## src/rtl/four_phase_rx_endpoint_if.sv

```systemverilog
// Handshake and consumer bundle for the four-phase receive endpoint.
//   req_in/data_in/ack_out : four-phase req/ack bundled-data link to the sender
//   data_out/dataready/data_taken : one-entry valid/taken path to the consumer
//   stall, xfer_count : status
// The master modport is the environment (sender and consumer). The slave
// modport is the endpoint.
interface four_phase_rx_endpoint_if #(
  parameter int N = 8
);
  logic         req_in;
  logic [N-1:0] data_in;
  logic         ack_out;
  logic [N-1:0] data_out;
  logic         dataready;
  logic         data_taken;
  logic         stall;
  logic [15:0]  xfer_count;

  modport master (
    output req_in, data_in, data_taken,
    input  ack_out, data_out, dataready, stall, xfer_count
  );

  modport slave (
    input  req_in, data_in, data_taken,
    output ack_out, data_out, dataready, stall, xfer_count
  );
endinterface

```

## src/rtl/four_phase_rx_endpoint.sv

```systemverilog
// Receive end of a four-phase (return-to-zero) bundled-data handshake.
// req_in is asynchronous to clk. It passes through a SYNC_STAGES flop
// synchronizer. When the synchronized request is seen in IDLE, data_in is
// captured into a one-entry output register and ack_out is raised. ack_out
// stays high until the request returns to zero.
// Ports:
//   clk     : receive-domain clock, rising edge
//   reset_n : asynchronous active-low reset, released synchronously
//   bus     : slave side of four_phase_rx_endpoint_if (see interface)
// Every output is driven straight from a flop. SYNC_STAGES must be 2..4.
module four_phase_rx_endpoint #(
  parameter int N           = 8,
  parameter int SYNC_STAGES = 2
) (
  input  logic                    clk,
  input  logic                    reset_n,
  four_phase_rx_endpoint_if.slave bus
);

  typedef enum logic [0:0] {
    IDLE = 1'b0,
    ACK  = 1'b1
  } state_t;

  state_t                 state_r;
  logic [SYNC_STAGES-1:0] sync_r;
  logic                   ack_r;
  logic [N-1:0]           data_r;
  logic                   dataready_r;
  logic                   stall_r;
  logic [15:0]            count_r;

  logic req_s;
  logic slot_free_s;

  assign req_s = sync_r[SYNC_STAGES-1];
  // The slot is free when it is empty, or when the consumer drains it on
  // this same edge. The second case allows a capture and a take to overlap.
  assign slot_free_s = (~dataready_r) | bus.data_taken;

  assign bus.ack_out    = ack_r;
  assign bus.data_out   = data_r;
  assign bus.dataready  = dataready_r;
  assign bus.stall      = stall_r;
  assign bus.xfer_count = count_r;

  // Synchronizer chain, handshake FSM and output register.
  always_ff @(posedge clk or negedge reset_n) begin
    if (!reset_n) begin
      state_r     <= IDLE;
      sync_r      <= {SYNC_STAGES{1'b0}};
      ack_r       <= 1'b0;
      data_r      <= {N{1'b0}};
      dataready_r <= 1'b0;
      stall_r     <= 1'b0;
      count_r     <= 16'h0000;
    end else begin
      sync_r <= {sync_r[SYNC_STAGES-2:0], bus.req_in};
      case (state_r)
        IDLE: begin
          if (req_s) begin
            if (slot_free_s) begin
              // data_in has been stable since req_in rose, so sampling it
              // here is safe even though it crosses from another domain.
              data_r      <= bus.data_in;
              dataready_r <= 1'b1;
              ack_r       <= 1'b1;
              stall_r     <= 1'b0;
              count_r     <= count_r + 16'd1;
              state_r     <= ACK;
            end else begin
              // The register is full and not being taken, so it stays
              // untouched. The sender waits with ack low.
              ack_r   <= 1'b0;
              stall_r <= 1'b1;
            end
          end else begin
            ack_r   <= 1'b0;
            stall_r <= 1'b0;
            if (bus.data_taken) begin
              dataready_r <= 1'b0;
            end else begin
              dataready_r <= dataready_r;
            end
          end
        end
        ACK: begin
          stall_r <= 1'b0;
          if (bus.data_taken) begin
            dataready_r <= 1'b0;
          end else begin
            dataready_r <= dataready_r;
          end
          // Leaving ACK only on request low means one request delivers
          // exactly one word.
          if (req_s) begin
            ack_r <= 1'b1;
          end else begin
            ack_r   <= 1'b0;
            state_r <= IDLE;
          end
        end
        default: begin
          ack_r   <= 1'b0;
          stall_r <= 1'b0;
          state_r <= IDLE;
        end
      endcase
    end
  end

endmodule
```

## src/flat_wrapper.sv

```systemverilog
// flat-port wrapper written by rule: the top's interface ports become plain ports
module four_phase_rx_endpoint_flat 
#(
  parameter int N           = 8,
  parameter int SYNC_STAGES = 2
)
  (clk, reset_n, bus_req_in, bus_data_in, bus_data_taken, bus_ack_out, bus_data_out, bus_dataready, bus_stall, bus_xfer_count);
  four_phase_rx_endpoint_if #(.N(N)) bus_i ();
  input  logic clk;
  input  logic reset_n;
  input wire logic [$bits(bus_i.req_in)-1:0] bus_req_in;
  input wire logic [$bits(bus_i.data_in)-1:0] bus_data_in;
  input wire logic [$bits(bus_i.data_taken)-1:0] bus_data_taken;
  output wire logic [$bits(bus_i.ack_out)-1:0] bus_ack_out;
  output wire logic [$bits(bus_i.data_out)-1:0] bus_data_out;
  output wire logic [$bits(bus_i.dataready)-1:0] bus_dataready;
  output wire logic [$bits(bus_i.stall)-1:0] bus_stall;
  output wire logic [$bits(bus_i.xfer_count)-1:0] bus_xfer_count;
  assign bus_i.req_in = bus_req_in;
  assign bus_i.data_in = bus_data_in;
  assign bus_i.data_taken = bus_data_taken;
  assign bus_ack_out = bus_i.ack_out;
  assign bus_data_out = bus_i.data_out;
  assign bus_dataready = bus_i.dataready;
  assign bus_stall = bus_i.stall;
  assign bus_xfer_count = bus_i.xfer_count;
  four_phase_rx_endpoint #(.N(N), .SYNC_STAGES(SYNC_STAGES)) u_core (.clk(clk), .reset_n(reset_n), .bus(bus_i));
endmodule
```

## config.mk

```make
export PLATFORM = asap7
export DESIGN_NAME = four_phase_rx_endpoint_flat
export DESIGN_NICKNAME = d
export VERILOG_FILES = /design/src/rtl/four_phase_rx_endpoint_if.sv /design/src/rtl/four_phase_rx_endpoint.sv /design/src/flat_wrapper.sv
export SDC_FILE = /design/constraint.sdc
export NUM_CORES = 1
export LEC_CHECK = 0
export ABC_AREA = 0
export BUFFER_PORTS_ARGS = -buffer_cell BUFx3_ASAP7_75t_R
export CAP_MARGIN = 0
export CORE_MARGIN = 2
export CORE_UTILIZATION = 42
export CORNER = BC
export DETAILED_ROUTE_END_ITERATION = 8
export MAX_ROUTING_LAYER = M5
export PLACE_DENSITY = 0.69
export SKIP_CTS_REPAIR_TIMING = 1
export SLEW_MARGIN = 5
export SYNTH_ARGS = -nofsm -noshare
export SYNTH_HDL_FRONTEND = slang
export SYNTH_SLANG_ARGS = --single-unit
```

## constraint.sdc

```tcl
# times in ps, capacitances in fF
create_clock -name clk -period 170 [get_ports clk]
set_input_delay 51 -clock clk [delete_from_list [all_inputs] [get_ports clk]]
set_output_delay 51 -clock clk [all_outputs]
set_load 1 [all_outputs]
```

---- Word level (Yosys, flattened, before mapping) ----
Cells that the tools add are included.
W data, S select, Z words.
storage, ports and cells
  output and inout port bits .............. 27
  bits in registers ....................... 29
  bits of input ports ..................... 12
  word-level logic and storage cells ...... 23
cells by class
  muxes and demuxes ....................... 11
  eq/ne operators ......................... 1
  reductions and logical operators ........ 1
  bitwise gates (word level) .............. 3
  $add $sub $neg .......................... 1
operators by type and width
  cell                     number
  $add A16 B1 Y16 const B  1
  $mux W1                  8
  $pmux W1 S2              3
  $ne A3 B3 Y1 const B     1
  $reduce_and A3 Y1        1
  $not A1 Y1               2
  $or A1 B1 Y1             1

---- Depth between registers and ports, before layout ----
Gate-level depths: netlist of the first run.
  depth in word-level cells ............... 5
  mapped depth ............................ 5
  gate-level depth less buffers ........... 4

---- Least setup slack after synthesis of the first run ----
No wires, ideal clock.
  kind .................................... register to register
  start ................................... register u_core.count_r[5], in the netlist u_core.bus.xfer_count[5]
  end ..................................... register u_core.count_r[14], in the netlist u_core.bus.xfer_count[14]
  buffers on the path ..................... 0
  setup time .............................. 15.2 ps
  cell stages (with the launch flop) ...... 5
  slack ................................... -14.0 ps
  required time ........................... 154.8 ps
  arrival time ............................ 168.8 ps
  period minus slack after synthesis ...... 184.0 ps
  cell sequence ........................... DFFASRHQNx1 -> OR4x1 -> OR5x1 -> OR4x1 -> XNOR2x1
between the ends
  cells in the longest elaborated chain, start to end .. 1
RTL lines
  element                 line                          RTL
  start, declared         four_phase_rx_endpoint.sv:31  logic [15:0] count_r;
  start signal, assigned  four_phase_rx_endpoint.sv:69  count_r <= count_r + 16'd1;
  $add A16 B1 Y16         four_phase_rx_endpoint.sv:69
No other way between the ends.
A chain may end at the register's enable or synchronous reset.

---- Final worst setup path of the first run ----
  start ................................... register u_core.count_r[4], in the netlist u_core.bus.xfer_count[4]
  end ..................................... register u_core.count_r[14], in the netlist u_core.bus.xfer_count[14]
The elaborated chain is that of the path after synthesis.

==> results of run 1 <==
==> sequential cells by signal, summed over array words and instances (netlist names) <==
register               flops
u_core.bus.xfer_count     16
u_core.bus.data_out        8
u_core.sync_r              2
u_core.bus.stall           1
u_core.bus.dataready       1
u_core.state_r             1
==> cell usage in the layout (no fill, tap or decap), drive strengths merged <==
cell type,synthesis,layout
BUF,3,77
XNOR2,13,13
OR5,1,1
NOR2,3,3
TIEHI,1,29
AND3,1,1
OA211,1,1
AND2,10,10
OR4,9,9
OA21,1,1
AOI21,1,1
AO21,9,9
DFFASRHQN,29,29
INV,29,29
OR2,1,1
OR3,6,6
OAI21,2,2
==> worst paths after layout <==
check                                       endpoint  slack [ps]  depth (start not counted)
setup / recovery           u_core.bus.xfer_count[14]          -5                          4
hold / removal                      u_core.sync_r[0]          10                          1
setup reg to reg           u_core.bus.xfer_count[14]          -5                          4
hold reg to reg                     u_core.sync_r[1]          32                          1
max in group asynchronous   u_core.bus.xfer_count[8]         132                          1
min in group asynchronous     u_core.bus.data_out[4]          16                          1
==> cell type report <==
cell class,instances,area [µm²],share of cell area (%)
tie cells,29,1.27,4.46
clock buffers,8,0.904,3.18
well taps,48,1.40,4.92
inverters,29,1.43,5.03
flip-flops and latches,29,11.0,38.7
repair buffers,69,6.04,21.2
multi-input cells,58,6.40,22.5
==> critical path: cells and delay by family (launching register included) <==
family	cells	cell delay (ps)
xor+xnor	1	10
flops	1	45
simple gates	3	106
==> metrics by stage <==
step / hold WS, ps / area (µm²) / setup slack, ps / TNS, ps / util [%]
final: 10.1 / 28.4 / -4.82 / -20.6 / 66.1
after floorplan: 30.8 / 20.2 / -10.2 / -45.8 / -
after detailed placement: 32.0 / 26.1 / -9.32 / -52.9 / 60.5
after CTS: 9.65 / 27.0 / -7.90 / -77.2 / 62.6
after global routing: 6.92 / 28.4 / -8.66 / -83.5 / 66.1
after global placement: 31.4 / 26.1 / -7.28 / -41.7 / 60.5
==> layer usage <==
metal	up-vias	share of wire, %	global-route usage, %
M1	532	-	-
M2	758	32	8.18
M3	78	50	8.76
M4	32	11	2.83
M5	0	7.3	2.43
M6	0	0	-
M7	-	0	-
==> cells by family (layout without fill, tap and decap cells) <==
group	after synthesis	in the layout
other	1	29
and+or+nand+nor	31	31
AOI/OAI and AO/OA	14	14
DFF	29	29
buffers and inverters	32	106
xor gates and xnor gates	13	13
==> power breakdown <==
part           switching [W]  internal [W]  leakage, nW
sequential         0.0000336      0.000306         3.41
clock              0.0000900      0.000126        0.718
combinational       0.000174      0.000260         10.5
==> impl_metrics.toml, run 1 <==
[power_and_ir_drop]
p_per_area_nw_per_um2 = 34800
p_total_w = 0.000990
peakVddDrop_mv = 6.82
leakagePower_nw = 14.6

[synthesis]
synthArstFlopShare_pct = 100
synth_seq_cells = 29
netlist_top_cells_count = "29 x DFFASRHQNx1, 29 x INVx1, 10 x AND2x2"
synth_comb_area_leader = "simple AND/OR/NAND/NOR gates"
netlist_instances = 120
synthDistinctLibCells = 19
synth_area_leader_cell = "DFFASRHQNx1"
synth_compound_area_share_pct = 7.14
synth.avg_cell_area_um2 = 0.158
synthFlopType = "DFFASRHQNx1"
synth-simple-area-share_pct = 15.1
ys_warn_count = 1
ys_seq_area_share_pct = 57.9
synth_xor_area_share_pct = 11.4
synth_top_cell_area_share_pct = 57.9
syn-cell-area_um2 = 19.0
synth_area_leaders = "DFFASRHQNx1 58%, INVx1 6.7%, XNOR2x2 5.9%"
synthAdderAreaFrac_pct = 0

[clock_tree]
clock-root-buffer = "BUFx2"
clkSinkCount = 29
worstSkewPairLatency_ps = 37
clkTransAtPathRegs_ps = 20
clockBufferDepth = 2
h-tree-depth = 2
cts_tree = "done"
cts_inserted_buffers = 5

[timing]
period_share_pct = 103
worst_pin_slew_ps = 74.9
hold_violations = 0
finalMaxSlewViolations = 0
fin_worst_skew_ps = 2.68
finalWorstSetupSlack_ps = -4.82
relSlewSlack_pct = 76.6
fmaxAchievable_mhz = 5720
rsz0062_at_grt = "true"
setup_viol = 8
min_period_ps = 175

[route]
routed_wl_um = 423
wl_m3_um = 210
wl_per_cell_um = 1.57
wl_m2_um = 136
initialDrtViolationCount = 28
postRouteAntennaNets = 0
drc_errors = 0
vias_per_cell = 5.19
dr.pass1.iters = 2
m4_length_um = 45
vias = 1400

[place]
io_buffers = 38
place_congestion = 0.603
dpl.cell_count = 247
dp_hpwl_um = 327

[floorplan]
num_rows = 24
fp.dieH_um = 10.7
pin_count = 39
core_um2 = 43.0
die_area_um2 = 115
die_w_um = 10.7
start_util_pct = 44.1

[grt]
gr-total-overflow = 0
grt_usage_pct = 5.87
grt_max_degree = 30
grt_pass1_wl_um = 642
grt_pass1_vias = 1346

[worst_setup_path]
critical_path_required_ps = 194
path_max_fanout = 4
crit_type = "reg -> reg"
reg2reg_from = "u_core.bus.xfer_count[4]"
cp.arrival_ps = 198
end_kind = "flop"
worstPathCellList = "OR4x1, OR5x1, OR4x1, XNOR2x1"
startpoint_type = "flop"
critPathLaunch = "u_core.bus.xfer_count[4]"
cp_common_cell = "OR4x1"
cpPeakStageDelay_ps = 45
cp_slowest_cell = "DFFASRHQNx1"

[layout]
drive_gt1_share_pct = 48.6
nets = 233
syn2layout_area_growth_pct = 49.7
fillers = 230
num_antenna_cells = 0
final_cells = 270

[status]
status = "finished, violations left"
violations = "negative setup slack"

[hold_path]
hp-class = "in -> reg"
min_from = "bus_req_in"

[flow_run]
drv_cap = 0
(Power assumes the default switching activity.)
==> inputs of run 2 (changes only) <==
--- a/config.mk
+++ b/config.mk
@@ -14,7 +14,6 @@
 export DETAILED_ROUTE_END_ITERATION = 8
 export MAX_ROUTING_LAYER = M5
 export PLACE_DENSITY = 0.69
-export SKIP_CTS_REPAIR_TIMING = 1
 export SLEW_MARGIN = 5
 export SYNTH_ARGS = -nofsm -noshare
 export SYNTH_HDL_FRONTEND = slang
==> run 2 against run 1 <==
Against the previous run:
- the flow still finishes with violations (negative setup slack)
- utilization is 0.10 points lower
- global-route usage is 0.31 points higher
- clock power hardly changed
- final cell count stayed put
- count of clock-buffer cells in the layout stayed put
- total power is 1.8% higher
- first-iteration DRC count is 46% lower
- clock skew hardly changed
- critical endpoint is now u_core.bus.xfer_count[6]
==> impl_metrics.toml, run 2 (synthesized netlist as in run 1, its figures left out) <==
[timing]
fin_worst_skew_ps = 2.72
period_share_pct = 103
min_period_ps = 174
finalWorstSetupSlack_ps = -4.25
finalMaxSlewViolations = 0
fmaxAchievable_mhz = 5740
setup_viol = 6
hold_violations = 0
worst_pin_slew_ps = 66.7
rsz0062_at_grt = "true"
relSlewSlack_pct = 79.1

[grt]
grt_pass1_vias = 1411
gr-total-overflow = 0
grt_usage_pct = 6.18
grt_pass1_wl_um = 676
grt_max_degree = 30

[power_and_ir_drop]
p_total_w = 0.00101
leakagePower_nw = 14.6
p_per_area_nw_per_um2 = 35500
peakVddDrop_mv = 6.21

[worst_setup_path]
startpoint_type = "flop"
critical_path_required_ps = 194
path_max_fanout = 3
cp_slowest_cell = "DFFASRHQNx1"
cp_common_cell = "OR4x1"
crit_family = "simple AND/OR/NAND/NOR gates"
cp.arrival_ps = 198
end_kind = "flop"
cp_num_buf_inv = 1
worstPathCellList = "OR4x1, OR4x1, BUFx3, OR3x1, XNOR2x2"
cpPeakStageDelay_ps = 46
crit_type = "reg -> reg"

[flow_run]
drv_cap = 0

[layout]
largest_reg_flops = 16
num_antenna_cells = 0
nets = 233
layout_commonest_cell = "BUFx3"
final_cell_mix = "69 x BUFx3, 29 x DFFASRHQNx1, 29 x TIEHIx1"
fin_area_um2 = 28.4
syn2layout_area_growth_pct = 49.4
drive_gt1_share_pct = 47.3

[place]
place_area_um2 = 26.1
dp_hpwl_um = 327
place_congestion = 0.603
io_buffers = 38

[route]
dr.pass1.iters = 2
initialDrtViolationCount = 15
postRouteAntennaNets = 0
wl_per_cell_um = 1.57
vias_per_cell = 5.15
vias = 1390
routed_wl_um = 423
drc_errors = 0

[clock_tree]
cts_hold_buf = 0
clockBufferDepth = 2
cts_inserted_buffers = 5
h-tree-depth = 2
clock-root-buffer = "BUFx2"
clkTransAtPathRegs_ps = 20
clkSinkCount = 29
cts_tree = "done"
worstSkewPairLatency_ps = 37

[floorplan]
fp.dieH_um = 10.7
start_util_pct = 44.1
pin_count = 39
core_um2 = 43.0
num_rows = 24
die_w_um = 10.7
die_area_um2 = 115

[status]
status = "finished, violations left"
violations = "negative setup slack"

[hold_path]
hp-class = "in -> reg"
==> run 2: changes by cell type in the layout (fill, tap and decap cells not counted) <==
cell,before,now
INVx2,11,8
INVx1,18,21
==> run 2: final cells by class <==
type / count / area [µm²]
repair buffers: 69 / 6.04
inverters: 29 / 1.39
well taps: 48 / 1.40
multi-input cells: 58 / 6.40
clock buffers: 8 / 0.904
flip-flops and latches: 29 / 11.0
fillers: 220 / 14.7
tie cells: 29 / 1.27
==> run 2: routing by layer <==
metal	vias up	wire, µm	GRT usage [%]
M7	-	0	-
M6	0	0	-
M5	0	31	2.43
M4	34	48	2.83
M3	80	207	9.50
M2	745	134	8.54
M1	531	-	-
==> run 2: repair_timing <==
action                                  4_1_cts  5_1_grt
setup buffers                                12        4
endpoints found under the setup margin       19       20
resized for setup                             5        3
pin swaps                                     7        7
==> run 2: per-stage QoR <==
step	hold WS (ps)	std cells	setup WS, ps	TNS, ps	util, %
2_1_floorplan	30.8	148	-10.2	-45.8	-
6_report	10.5	270	-4.25	-13.6	66.0
3_5_place_dp	32.0	247	-9.32	-52.9	60.5
3_3_place_gp	31.4	247	-7.28	-41.7	60.5
4_1_cts	9.65	266	-3.44	-11.2	65.0
5_1_grt	7.12	270	-7.51	-64.0	66.0
==> run 2: worst register-to-register path, stage delays in order (launching register included) <==
cell	delay [ps]
DFFASRHQNx1	46
OR4x1	29
OR4x1	26
BUFx3	16
OR3x1	23
XNOR2x2	22
==> run 2: path summary, 6_finish.rpt <==
check / start / endpoint / slack [ps] / cells after the start
max reg2reg: u_core.bus.xfer_count[0] / u_core.bus.xfer_count[6] / -4 / 5
min: bus_req_in / u_core.sync_r[0] / 10 / 1
min in group asynchronous: reset_n / u_core.bus.xfer_count[15] / 19 / 1
min reg2reg: u_core.sync_r[0] / u_core.sync_r[1] / 32 / 1
max in group asynchronous: reset_n / u_core.bus.xfer_count[2] / 133 / 1
max: u_core.bus.xfer_count[0] / u_core.bus.xfer_count[6] / -4 / 5
==> run 2: power by group <==
group	switching [W]	leakage [nW]	internal (W)
Sequential	0.0000334	3.41	0.000306
Combinational	0.000179	10.4	0.000275
Clock	0.0000885	0.718	0.000126
Total	0.000301	14.6	0.000707
